$ cat config.mk
export PLATFORM = asap7
export DESIGN_NAME = cache_mem_arbiter
export DESIGN_NICKNAME = d
export VERILOG_FILES = /design/src/rtl/cache_mem_arbiter.sv
export SDC_FILE = /design/constraint.sdc
export NUM_CORES = 1
export LEC_CHECK = 0
export BUFFER_PORTS_ARGS = -buffer_cell BUFx2_ASAP7_75t_R
export CORE_ASPECT_RATIO = 0.5
export CORE_MARGIN = 1
export CORE_UTILIZATION = 40
export CORNER = BC
export DETAILED_ROUTE_END_ITERATION = 7
export GPL_ROUTABILITY_DRIVEN = 1
export HOLD_SLACK_MARGIN = 10.0
export PLACE_DENSITY_LB_ADDON = 0.3
export RECOVER_POWER = 25
export SLEW_MARGIN = 0
export SYNTH_ARGS = -nofsm -noshare
export SYNTH_HDL_FRONTEND = slang
export SYNTH_SLANG_ARGS = --single-unit
$ cat constraint.sdc
# times in ps, capacitances in fF
create_clock -name clk -period 230 [get_ports clk]
set_clock_uncertainty 5 [all_clocks]
set_input_delay 11.5 -clock clk [delete_from_list [all_inputs] [get_ports clk]]
set_output_delay 11.5 -clock clk [all_outputs]
set_load 2 [all_outputs]
$ cat src/rtl/cache_mem_arbiter.sv
// Shares one main-memory port between the I-cache refill path and the D-cache
// refill/writeback path, running one whole-line word burst per grant.
module cache_mem_arbiter #(
    parameter int DATA_WIDTH = 32,
    parameter int ADDR_WIDTH = 32,
    parameter int LINE_WORDS = 4,
    localparam int BW = $clog2(LINE_WORDS)
) (
    input  logic                  clk,
    input  logic                  rst_n,
    input  logic                  i_req,
    input  logic [ADDR_WIDTH-1:0] i_addr,
    output logic                  i_rvalid,
    output logic [DATA_WIDTH-1:0] i_rdata,
    output logic [BW-1:0]         i_beat,
    output logic                  i_done,
    input  logic                  d_req,
    input  logic                  d_we,
    input  logic [ADDR_WIDTH-1:0] d_addr,
    input  logic [DATA_WIDTH-1:0] d_wdata,
    output logic                  d_rvalid,
    output logic [DATA_WIDTH-1:0] d_rdata,
    output logic [BW-1:0]         d_beat,
    output logic                  d_done,
    output logic                  mem_req,
    output logic                  mem_we,
    output logic [ADDR_WIDTH-1:0] mem_addr,
    output logic [DATA_WIDTH-1:0] mem_wdata,
    input  logic                  mem_ready,
    input  logic [DATA_WIDTH-1:0] mem_rdata,
    output logic                  busy
);
    localparam logic [ADDR_WIDTH-1:0] LINE_MASK = ~ADDR_WIDTH'(LINE_WORDS * 4 - 1);
    localparam logic [BW-1:0]         LAST_BEAT = BW'(LINE_WORDS - 1);

    typedef enum logic [1:0] {IDLE, BURST, DONE} state_t;

    state_t                state, state_nx;
    logic                  owner_d, owner_d_nx;
    logic                  we, we_nx;
    logic [ADDR_WIDTH-1:0] base, base_nx;
    logic [BW-1:0]         beat, beat_nx;

    // NOTE: sequential state uses non-blocking assignments so every register
    // samples the pre-edge values regardless of statement order.
    always_ff @(posedge clk or negedge rst_n) begin
        if (!rst_n) begin
            state   <= IDLE;
            owner_d <= 1'b0;
            we      <= 1'b0;
            base    <= '0;
            beat    <= '0;
        end else begin
            state   <= state_nx;
            owner_d <= owner_d_nx;
            we      <= we_nx;
            base    <= base_nx;
            beat    <= beat_nx;
        end
    end

    // NOTE: every variable gets a default before the case so no path leaves it
    // unassigned, which would otherwise infer a latch.
    always_comb begin
        state_nx   = state;
        owner_d_nx = owner_d;
        we_nx      = we;
        base_nx    = base;
        beat_nx    = beat;
        case (state)
            IDLE: begin
                beat_nx = '0;
                // D wins ties: the memory-stage instruction is the older one.
                if (d_req) begin
                    owner_d_nx = 1'b1;
                    we_nx      = d_we;
                    base_nx    = d_addr & LINE_MASK;
                    state_nx   = BURST;
                end else if (i_req) begin
                    owner_d_nx = 1'b0;
                    we_nx      = 1'b0;
                    base_nx    = i_addr & LINE_MASK;
                    state_nx   = BURST;
                end
            end
            BURST: begin
                if (mem_ready) begin
                    beat_nx = beat + BW'(1);
                    if (beat == LAST_BEAT) state_nx = DONE;
                end
            end
            DONE:    state_nx = IDLE;
            default: state_nx = IDLE;
        endcase
    end

    logic in_burst;
    logic rd_beat;

    assign in_burst  = (state == BURST);
    assign rd_beat   = in_burst && mem_ready && !we;

    assign mem_req   = in_burst;
    assign mem_we    = in_burst && we;
    assign mem_addr  = in_burst ? (base | ADDR_WIDTH'({beat, 2'b00})) : '0;
    assign mem_wdata = (in_burst && owner_d) ? d_wdata : '0;

    assign i_rvalid  = rd_beat && !owner_d;
    assign d_rvalid  = rd_beat && owner_d;
    assign i_rdata   = mem_rdata;
    assign d_rdata   = mem_rdata;
    assign i_beat    = (in_burst && !owner_d) ? beat : '0;
    assign d_beat    = (in_burst && owner_d) ? beat : '0;
    assign i_done    = (state == DONE) && !owner_d;
    assign d_done    = (state == DONE) && owner_d;
    assign busy      = (state != IDLE);
endmodule

==> metrics.txt, run 1 <==
Total GRT Usage=9.08%; RSZ-0062 raised after global routing=no; Placed Area=47.6 µm²; drt initial violations=60; status=finished clean; CTS root buffer=BUFx4; Top FF cell, synth=DFFASRHQNx1; CTS tree=built; port buffer count=166; Slew Viols, Final=0; Worst EP required=214 ps; reg-to-reg slack, setup=21 ps; max_slew headroom=64.4%; Initial Util=41.3%; total CTS buffers=5; Max Clk Rate=4540 MHz; final setup TNS=0 ps; routed vias=3,801; Syn Area/Cell=0.115 µm²; Power, Total=0.00191 W; period utilization=95.8%; flops & latches, synth=34; max-cap viol count=0; Seq/Total Area, Yosys=33.5%; Worst VDD drop=8.11 mV; Fillers=530; CP peak stage delay=50 ps; share of layout cells above drive strength 1=63.9%; Crit path buffers/inverters=3; post-route antenna net violation count=0; DIE WIDTH=15.9 µm; Final Cell Area=57.6 µm²; Synth-to-Final Area Change=49.5%; crit end category=primary output; post-DP HPWL=818 µm; Cell Area, Synth=38.5 µm²; unique cell type count in the Yosys netlist=22; die height=8.94 µm; First-pass DRT Iterations=4; Die ar.=142 µm²; drt total wl=1130 µm; Syn. warnings=1; min Tclk post-route=220 ps; vias in the first global route=3,604; PwrDens=33,200 mW/mm²; setup-violating endpoint count in the final report=0; total core area=93.3 µm²; Slew @ Worst Pin=114 ps; Synth async-reset ratio=100%; vias per cell=5.94; number of remaining DRC errors=0; CTS Sinks=34; first-pass GRT wire length=1630 µm; largest net degree at the start of global routing=35; endpoints failing hold=0; top post-synthesis cells by area=DFFASRHQNx1 33%, BUFx2 15%, AOI21x1 8.8%; Hold WC Path Type=primary input to flop; Yosys top cell area share=33.5%; count leader, synth=BUFx2; clock buffer depth=2; antenna cells=0; clock-pin slew on the worst setup and hold paths=16 ps; GPL Wtd Cong=0.568; WL/cell=1.76 µm; # IOs=273; Critical Path AT=204 ps; Synth area leader=DFFASRHQNx1; CTS H-tree lvls=2; # nets final=723; critical path cell sequence=INVx1 -> AND3x1 -> BUFx3 -> AND2x2 -> BUFx2; Synth top cells by count=77 x BUFx2, 37 x AND2x2, 35 x INVx1; Leakage=33.9 nW; grt ovf=0; later-pin clock latency in the skew report=40 ps; delay-heaviest family, CP=buffers and inverters; post-synthesis cell count=334; crit start category=flop; Post-CTS Resized=0; Setup CP Type=flop to primary output; CP max FO=32; CP max stage cell=DFFASRHQNx1; Rows=25
power by group:
| part | total, W | switching, W | leakage (nW) | internal (W) |
|---|---|---|---|---|
| clock network | 0.000141 | 0.0000756 | 0.516 | 0.0000654 |
| registers | 0.000481 | 0.0000974 | 4.16 | 0.000384 |
| logic | 0.00129 | 0.000611 | 29.3 | 0.000680 |
what timing repair did:
item | CTS | global route
hold endpoints to repair | 68 | 7
setup buffers | 0 | 2
hold buffers | 103 | 22
endpoints found under the setup margin | 0 | 32
placed cells by master (no fill, tap or decap), drive strengths merged:
| cell type | n |
|---|---|
| TIELO | 2 |
| DFFASRHQN | 34 |
| NAND2 | 30 |
| TIEHI | 34 |
| OR3 | 2 |
| NOR2 | 32 |
| AO32 | 2 |
| AND2 | 37 |
| AND5 | 1 |
| AND3 | 5 |
| BUF | 308 |
| OAI21 | 1 |
| AOI21 | 29 |
| OA211 | 29 |
| AO21 | 2 |
| AND4 | 3 |
| INV | 38 |
| AO221 | 1 |
stage by stage:
step                util [%]  cells  hold WS, ps  setup slack (ps)
floorplan                  -    368        -10.4              60.5
global placement        51.0    505         18.1              46.2
detailed placement      51.0    505         18.1              47.2
CTS                     59.8    616        -8.71              2.27
global route            61.7    640         11.5              3.39
finish                  61.7    640         12.1              9.62
metal layers:
metal / global-route usage [%] / wire, µm
M6: 0.553 / 7
M7: 0 / 0
M2: 15.8 / 329
M5: 6.58 / 144
M4: 3.99 / 144
M3: 18.2 / 500
flip-flops by register name, summed over array words and instances (netlist names):
signal	cells
base	28
beat	2
we	1
owner_d	1
state	2
path summary, 6_finish.rpt:
path                           endpoint  startpoint  cells after the start
hold reg to reg                 base[5]     base[5]                      2
max in group asynchronous      base[19]       rst_n                      4
min in group asynchronous      base[28]       rst_n                      4
setup reg to reg               base[16]    state[0]                      5
setup / recovery           mem_wdata[1]     owner_d                      5
hold / removal                  beat[1]   mem_ready                      4
final cells by class:
type / instances / area (µm²) / share of cell area (%)
Clock buffer: 7 / 0.656 / 1.14
Clock inverter: 1 / 0.0729 / 0.127
Tap cell: 50 / 1.46 / 2.53
Multi-Input combinational cell: 174 / 17.1 / 29.8
Inverter: 37 / 1.65 / 2.86
Timing Repair Buffer: 301 / 22.1 / 38.5
Sequential cell: 34 / 12.9 / 22.4
Tie cell: 36 / 1.57 / 2.73
logic make-up after synthesis:
kind of cell | after synthesis | synth area share [%]
buffers and inverters | 124 | 21.8
AND/OR/NAND/NOR | 110 | 25.2
AO/OA/AOI/OAI | 64 | 19.3
flip-flops | 34 | 33.5
other | 2 | 0.227
tightest hold or removal path: stages:
cell and delay (ps):
BUFx2 11, BUFx2 15, AND5x1 18, AO221x1 15
Power figures use the tool's default switching activity.
==> run 2: changes to the inputs <==
- CORE_ASPECT_RATIO: 0.5 -> 1.2
==> run 2 against run 1 <==
Effect of this change:
- critical path depth did not move
- non-clock buffer count did not move
- die area fell by 1.6%
- sequential share of layout area shrank 0.32 points
- clock power fell by 7%
- final cell count grew 4.4%
- flip-flop and latch count is the same
- utilization up 0.57 points
- largest cell class unchanged
- critical endpoint is now mem_wdata[27]
- count of clock-buffer cells in the layout fell by 1
- maximum frequency increased by 0.36%
- via count decreased by 1.6%
- combinational power fell by 9%
==> metrics.txt, run 2 (synthesis results as in run 1) <==
final core occ=62.3% (+0.57 points); Worst EP required=214 ps (about the same); WL/cell=1.59 µm (-9.6%); total CTS buffers=5 (unchanged); CP max FO=24 (-25%); FF-to-FF path depth=5 (unchanged); # IOs=273 (unchanged); max-cap viol count=0 (unchanged); grt ovf=0 (unchanged); routed vias=3,741 (-1.6%); first-pass GRT wire length=1660 µm (+1.5%); number of remaining DRC errors=0 (unchanged); Leakage=33.8 nW (-0.38%); First-pass DRT Iterations=4 (unchanged); Critical Path AT=203 ps (about the same); antenna cells=0 (unchanged); Final Cell Area=58.4 µm² (+1.5%); vias per cell=5.60 (-5.7%); period utilization=95.5% (-0.34 points); max_slew headroom=63.6% (-0.83 points); reg2reg start=state[0]; Post-CTS Resized=0 (unchanged); most frequent cells in the layout=295 x BUFx2, 37 x AND2x2, 35 x INVx1, 34 x DFFASRHQNx1, 34 x TIEHIx1; die height=12.7 µm (+43%); max reg flops=28 (unchanged); min Tclk post-route=220 ps (-0.792 ps); largest net degree at the start of global routing=35 (unchanged); Power, Total=0.00179 W (-6.4%); Placed Area=48.4 µm² (+1.7%); CTS root buffer=BUFx2; Top reg by flops=base; Max Clk Rate=4550 MHz (+0.36%); crit start category=flop; Setup CP Type=flop to primary output; Hold EP=state[0]; CTS Sinks=34 (unchanged); RR Endpoint=base[7]; Total GRT Usage=9.09% (+0.015 points); Die ar.=140 µm² (-1.6%); CTS H-tree lvls=2 (unchanged); post-DP HPWL=775 µm (-5.3%); worst hold slack=13.0 ps (+0.924 ps); Slew Viols, Final=0 (unchanged); CTS tree=built; Slew @ Worst Pin=116 ps (+2.65 ps); Rows=39 (+56%); reg-to-reg slack, setup=23 ps (about the same); Worst VDD drop=11.3 mV (+40%); endpoints failing hold=0 (unchanged); post-route antenna net violation count=0 (unchanged); Hold WC Path Type=primary input to flop; Initial Util=41.0% (-0.22 points); RSZ-0062 raised after global routing=no; commonest non-fill, non-tap cell in the layout=BUFx2; vias in the first global route=3,566 (-1.1%); total core area=93.8 µm² (+0.55%); DIE WIDTH=11.0 µm (-31%); share of layout cells above drive strength 1=63.9% (unchanged); drt total wl=1060 µm (-5.7%); Synth-to-Final Area Change=51.7%; final setup TNS=0 ps (unchanged); clock buffer depth=2 (unchanged); clock-pin slew on the worst setup and hold paths=24 ps (+8 ps); min-delay src=d_req; launch point of the worst path=state[0]; drt initial violations=68 (+13%); GPL Wtd Cong=0.556 (-2.2%); later-pin clock latency in the skew report=37 ps (-3 ps); # nets final=723 (unchanged); status=finished clean; port buffer count=166 (unchanged); largest registers=base x28, beat x2, state x2; crit end category=primary output; setup-violating endpoint count in the final report=0 (unchanged); WHS Path Cells=5 (+1); PwrDens=30,700 mW/mm² (-7.8%)
==> run 2: changes by cell type in the layout (fill, tap and decap cells not counted) <==
cell	delta
INVx3	+1
BUFx4	-5
BUFx2	+2
BUFx6f	+1
BUFx8	+1
==> run 2: final cells by class <==
class,count,area (µm²)
inverters,37,1.65
clock buffers,6,0.539
well taps,78,2.27
fillers,507,35.4
tie cells,36,1.57
multi-input cells,174,17.1
repair buffers,301,22.2
clock inverters,2,0.146
flip-flops and latches,34,12.9
==> run 2: power by group <==
part	total (W)	switching [W]	internal, W	leakage, nW
Sequential	0.000477	0.0000951	0.000382	4.16
Clock	0.000131	0.0000778	0.0000535	0.468
Combinational	0.00118	0.000584	0.000598	29.2
==> run 2: per-stage QoR <==
stage,setup slack (ps),std cells
3_3_place_gp,27.3,533
6_report,10.4,668
4_1_cts,2.08,651
3_5_place_dp,24.7,533
2_1_floorplan,60.5,368
5_1_grt,1.05,668
==> run 2: timing repair <==
action,CTS,global route
pin swaps,0,0
setup endpoints to repair,24,26
endpoints found under the hold margin,68,15
hold buffers,109,15
setup buffers,1,2
==> run 2: worst max path at each step <==
stage	endpoint	slack, ps	cells after the start
CTS	d_rvalid	2	5
finish	mem_wdata[27]	10	5
global route	mem_wdata[2]	1	5
floorplan	base[10]	60	6
detailed placement	base[19]	25	3
global placement	base[19]	27	3
==> run 2: layer usage <==
| layer | part of all wire [%] | vias to the layer above | global-route usage [%] | routed length [µm] |
|---|---|---|---|---|
| M1 | - | 1464 | - | - |
| M2 | 33 | 1850 | 17.6 | 349 |
| M3 | 49 | 261 | 19.3 | 525 |
| M4 | 11 | 136 | 3.47 | 120 |
| M5 | 5.9 | 30 | 3.82 | 63 |
| M6 | 0.28 | 0 | 0.447 | 3 |
| M7 | 0 | - | 0 | 0 |
==> run 2: worst max-delay path, cell delays in order, from the launching register on <==
cell and delay (ps):
DFFASRHQNx1 48, INVx2 17, AND3x1 37, BUFx6f 24, AND2x2 19, BUFx2 15
==> run 3: changes to the inputs <==
- REMOVE_ABC_BUFFERS: default -> 1
==> run 3 against run 2 <==
Effect of this change:
- clock power increased by 23%
- total power increased by 1.8%
- via count increased by 2.4%
- critical path type is now flop to flop
==> metrics.txt, run 3 (synthesis results as in run 1) <==
status=finished clean; max-cap viol count=0 (unchanged); max_slew headroom=63.4% (-0.22 points); CTS H-tree lvls=2 (unchanged); commonest non-fill, non-tap cell in the layout=BUFx2; max reg flops=28 (unchanged); period utilization=93.5% (-2.0 points); Setup CP Type=flop to flop; post-DP HPWL=1070 µm (+38%); post-route antenna net violation count=0 (unchanged); number of remaining DRC errors=0 (unchanged); CTS Sinks=34 (unchanged); Placed Area=48.2 µm² (-0.36%); CP max FO=28 (+17%); FF-to-FF path depth=5 (unchanged); later-pin clock latency in the skew report=38 ps (about the same); total core area=93.8 µm² (unchanged); endpoints failing hold=0 (unchanged); drt total wl=1390 µm (+31%); share of layout cells above drive strength 1=63.9% (unchanged); Hold EP=state[1]; gr busiest metal=M3; Rows=39 (unchanged); largest registers=base x28, beat x2, state x2; Slew Viols, Final=0 (unchanged); vias in the first global route=3,681 (+3.2%); RR Endpoint=base[29]; M3 Use GR=19.6% (+0.35 points); grt ovf=0 (unchanged); reg-to-reg slack, setup=15 ps (-8 ps); min-delay src=mem_ready; Top cell by count, worst path=OA211x2; Leakage=33.8 nW (+0.10%); RSZ-0062 raised after global routing=no; # IOs=273 (unchanged); min Tclk post-route=215 ps (-4.49 ps); Post-CTS Resized=0 (unchanged); Die ar.=140 µm² (unchanged); M4 Track Usage GR=11.9% (+8.5 points); CP max stage cell=DFFASRHQNx1; routed vias=3,832 (+2.4%); final setup TNS=0 ps (unchanged); clock-pin slew on the worst setup and hold paths=24 ps (about the same); WL/cell=2.09 µm (+31%); GRT M2 Usage=19.5% (+1.9 points); vias per cell=5.74 (+2.4%); CTS root buffer=BUFx2; Worst VDD drop=10.7 mV (-5.6%); clock buffer depth=2 (unchanged); GPL Wtd Cong=0.575 (+3.5%); Final Cell Area=58.5 µm² (+0.17%); Top reg by flops=base; port buffer count=166 (unchanged); WHS Path Cells=5 (unchanged); critical path cell sequence=BUFx3 -> OA211x2 -> OA211x2 -> BUFx2 -> AOI21x1; Total GRT Usage=11.8% (+2.7 points); antenna cells=0 (unchanged); Power, Total=0.00182 W (+1.8%); die height=12.7 µm (unchanged); setup-violating endpoint count in the final report=0 (unchanged); Initial Util=41.0% (unchanged); PwrDens=31,200 mW/mm² (+1.6%); Max Clk Rate=4650 MHz (+2.1%); First-pass DRT Iterations=4 (unchanged); Fillers=493 (-2.8%); CTS tree=built; drt initial violations=63 (-7.4%); largest net degree at the start of global routing=49 (+40%); Critical Path AT=235 ps (+32 ps); Crit path buffers/inverters=2 (-1); CP peak stage delay=49 ps (about the same); Slew @ Worst Pin=117 ps (+0.696 ps); Hold WC Path Type=primary input to flop; reg2reg start=state[0]; final core occ=62.4% (+0.11 points); crit start category=flop; DIE WIDTH=11.0 µm (unchanged); most frequent cells in the layout=296 x BUFx2, 37 x AND2x2, 35 x INVx1, 34 x DFFASRHQNx1, 34 x TIEHIx1; first-pass GRT wire length=2020 µm (+22%); delay-heaviest family, CP=compound AO/OA/AOI/OAI gates; Non-Filler Instances=668 (unchanged); # nets final=723 (unchanged); Synth-to-Final Area Change=52.0%; total CTS buffers=5 (unchanged); Worst EP required=250 ps (+37 ps); placed insts=531 (-0.38%); crit end category=flop
==> run 3: cell types whose count changed in the layout (fill, tap and decap cells not counted), sizes merged <==
| cell | change |
|---|---|
| BUF | +1 |
| INV | -1 |
==> run 3: worst reg2reg max path, stage delays in order, from the launching register on <==
cell and delay [ps]:
DFFASRHQNx1 49, BUFx3 23, OA211x2 48, OA211x2 54, BUFx2 15, AOI21x1 8
==> run 3: where the power goes <==
part | switching (W) | internal [W]
Clock | 0.0000799 | 0.0000808
Combinational | 0.000586 | 0.000597
Sequential | 0.0000976 | 0.000382
==> run 3: layout make-up <==
class | instances | area, µm² | share of cell area, %
tap | 78 | 2.27 | 3.89
clock buffer | 7 | 0.773 | 1.32
inverter | 37 | 1.65 | 2.82
tie | 36 | 1.57 | 2.69
sequential | 34 | 12.9 | 22.0
multi-input combinational | 174 | 17.1 | 29.3
timing repair buffer | 301 | 22.1 | 37.8
clock inverter | 1 | 0.0875 | 0.149
==> run 3: worst max path at each step <==
stage | to | slack, ps | cells past startpoint | start
2_1_floorplan | d_rvalid | -17 | 4 | state[0]
3_3_place_gp | base[18] | 25 | 3 | state[1]
3_5_place_dp | base[12] | 25 | 3 | state[1]
4_1_cts | base[23] | 9 | 4 | state[1]
5_1_grt | mem_wdata[12] | 7 | 5 | owner_d
6_report | base[29] | 15 | 5 | state[0]
==> run 3: repair_timing <==
action / 4_1_cts / 5_1_grt
hold buffers: 109 / 16
endpoints found under the hold margin: 68 / 16
setup buffers: 2 / 2
endpoints found under the setup margin: 32 / 21
pin swaps: 0 / 1
==> run 3: layer usage <==
metal / vias up / share of wire, % / wire, µm
M5: 27 / 8.4 / 117
M1: 1464 / - / -
M3: 321 / 37 / 518
M4: 150 / 21 / 295
M6: 14 / 3.4 / 47
M2: 1856 / 29 / 403
M7: - / 0.79 / 11
==> run 3: metrics by stage <==
stage	worst slack (ps)	hold WS (ps)
2_1_floorplan	-17.5	-10.4
3_3_place_gp	25.1	18.3
3_5_place_dp	25.3	18.3
4_1_cts	9.23	1.62
5_1_grt	7.13	11.0
6_report	14.9	12.6
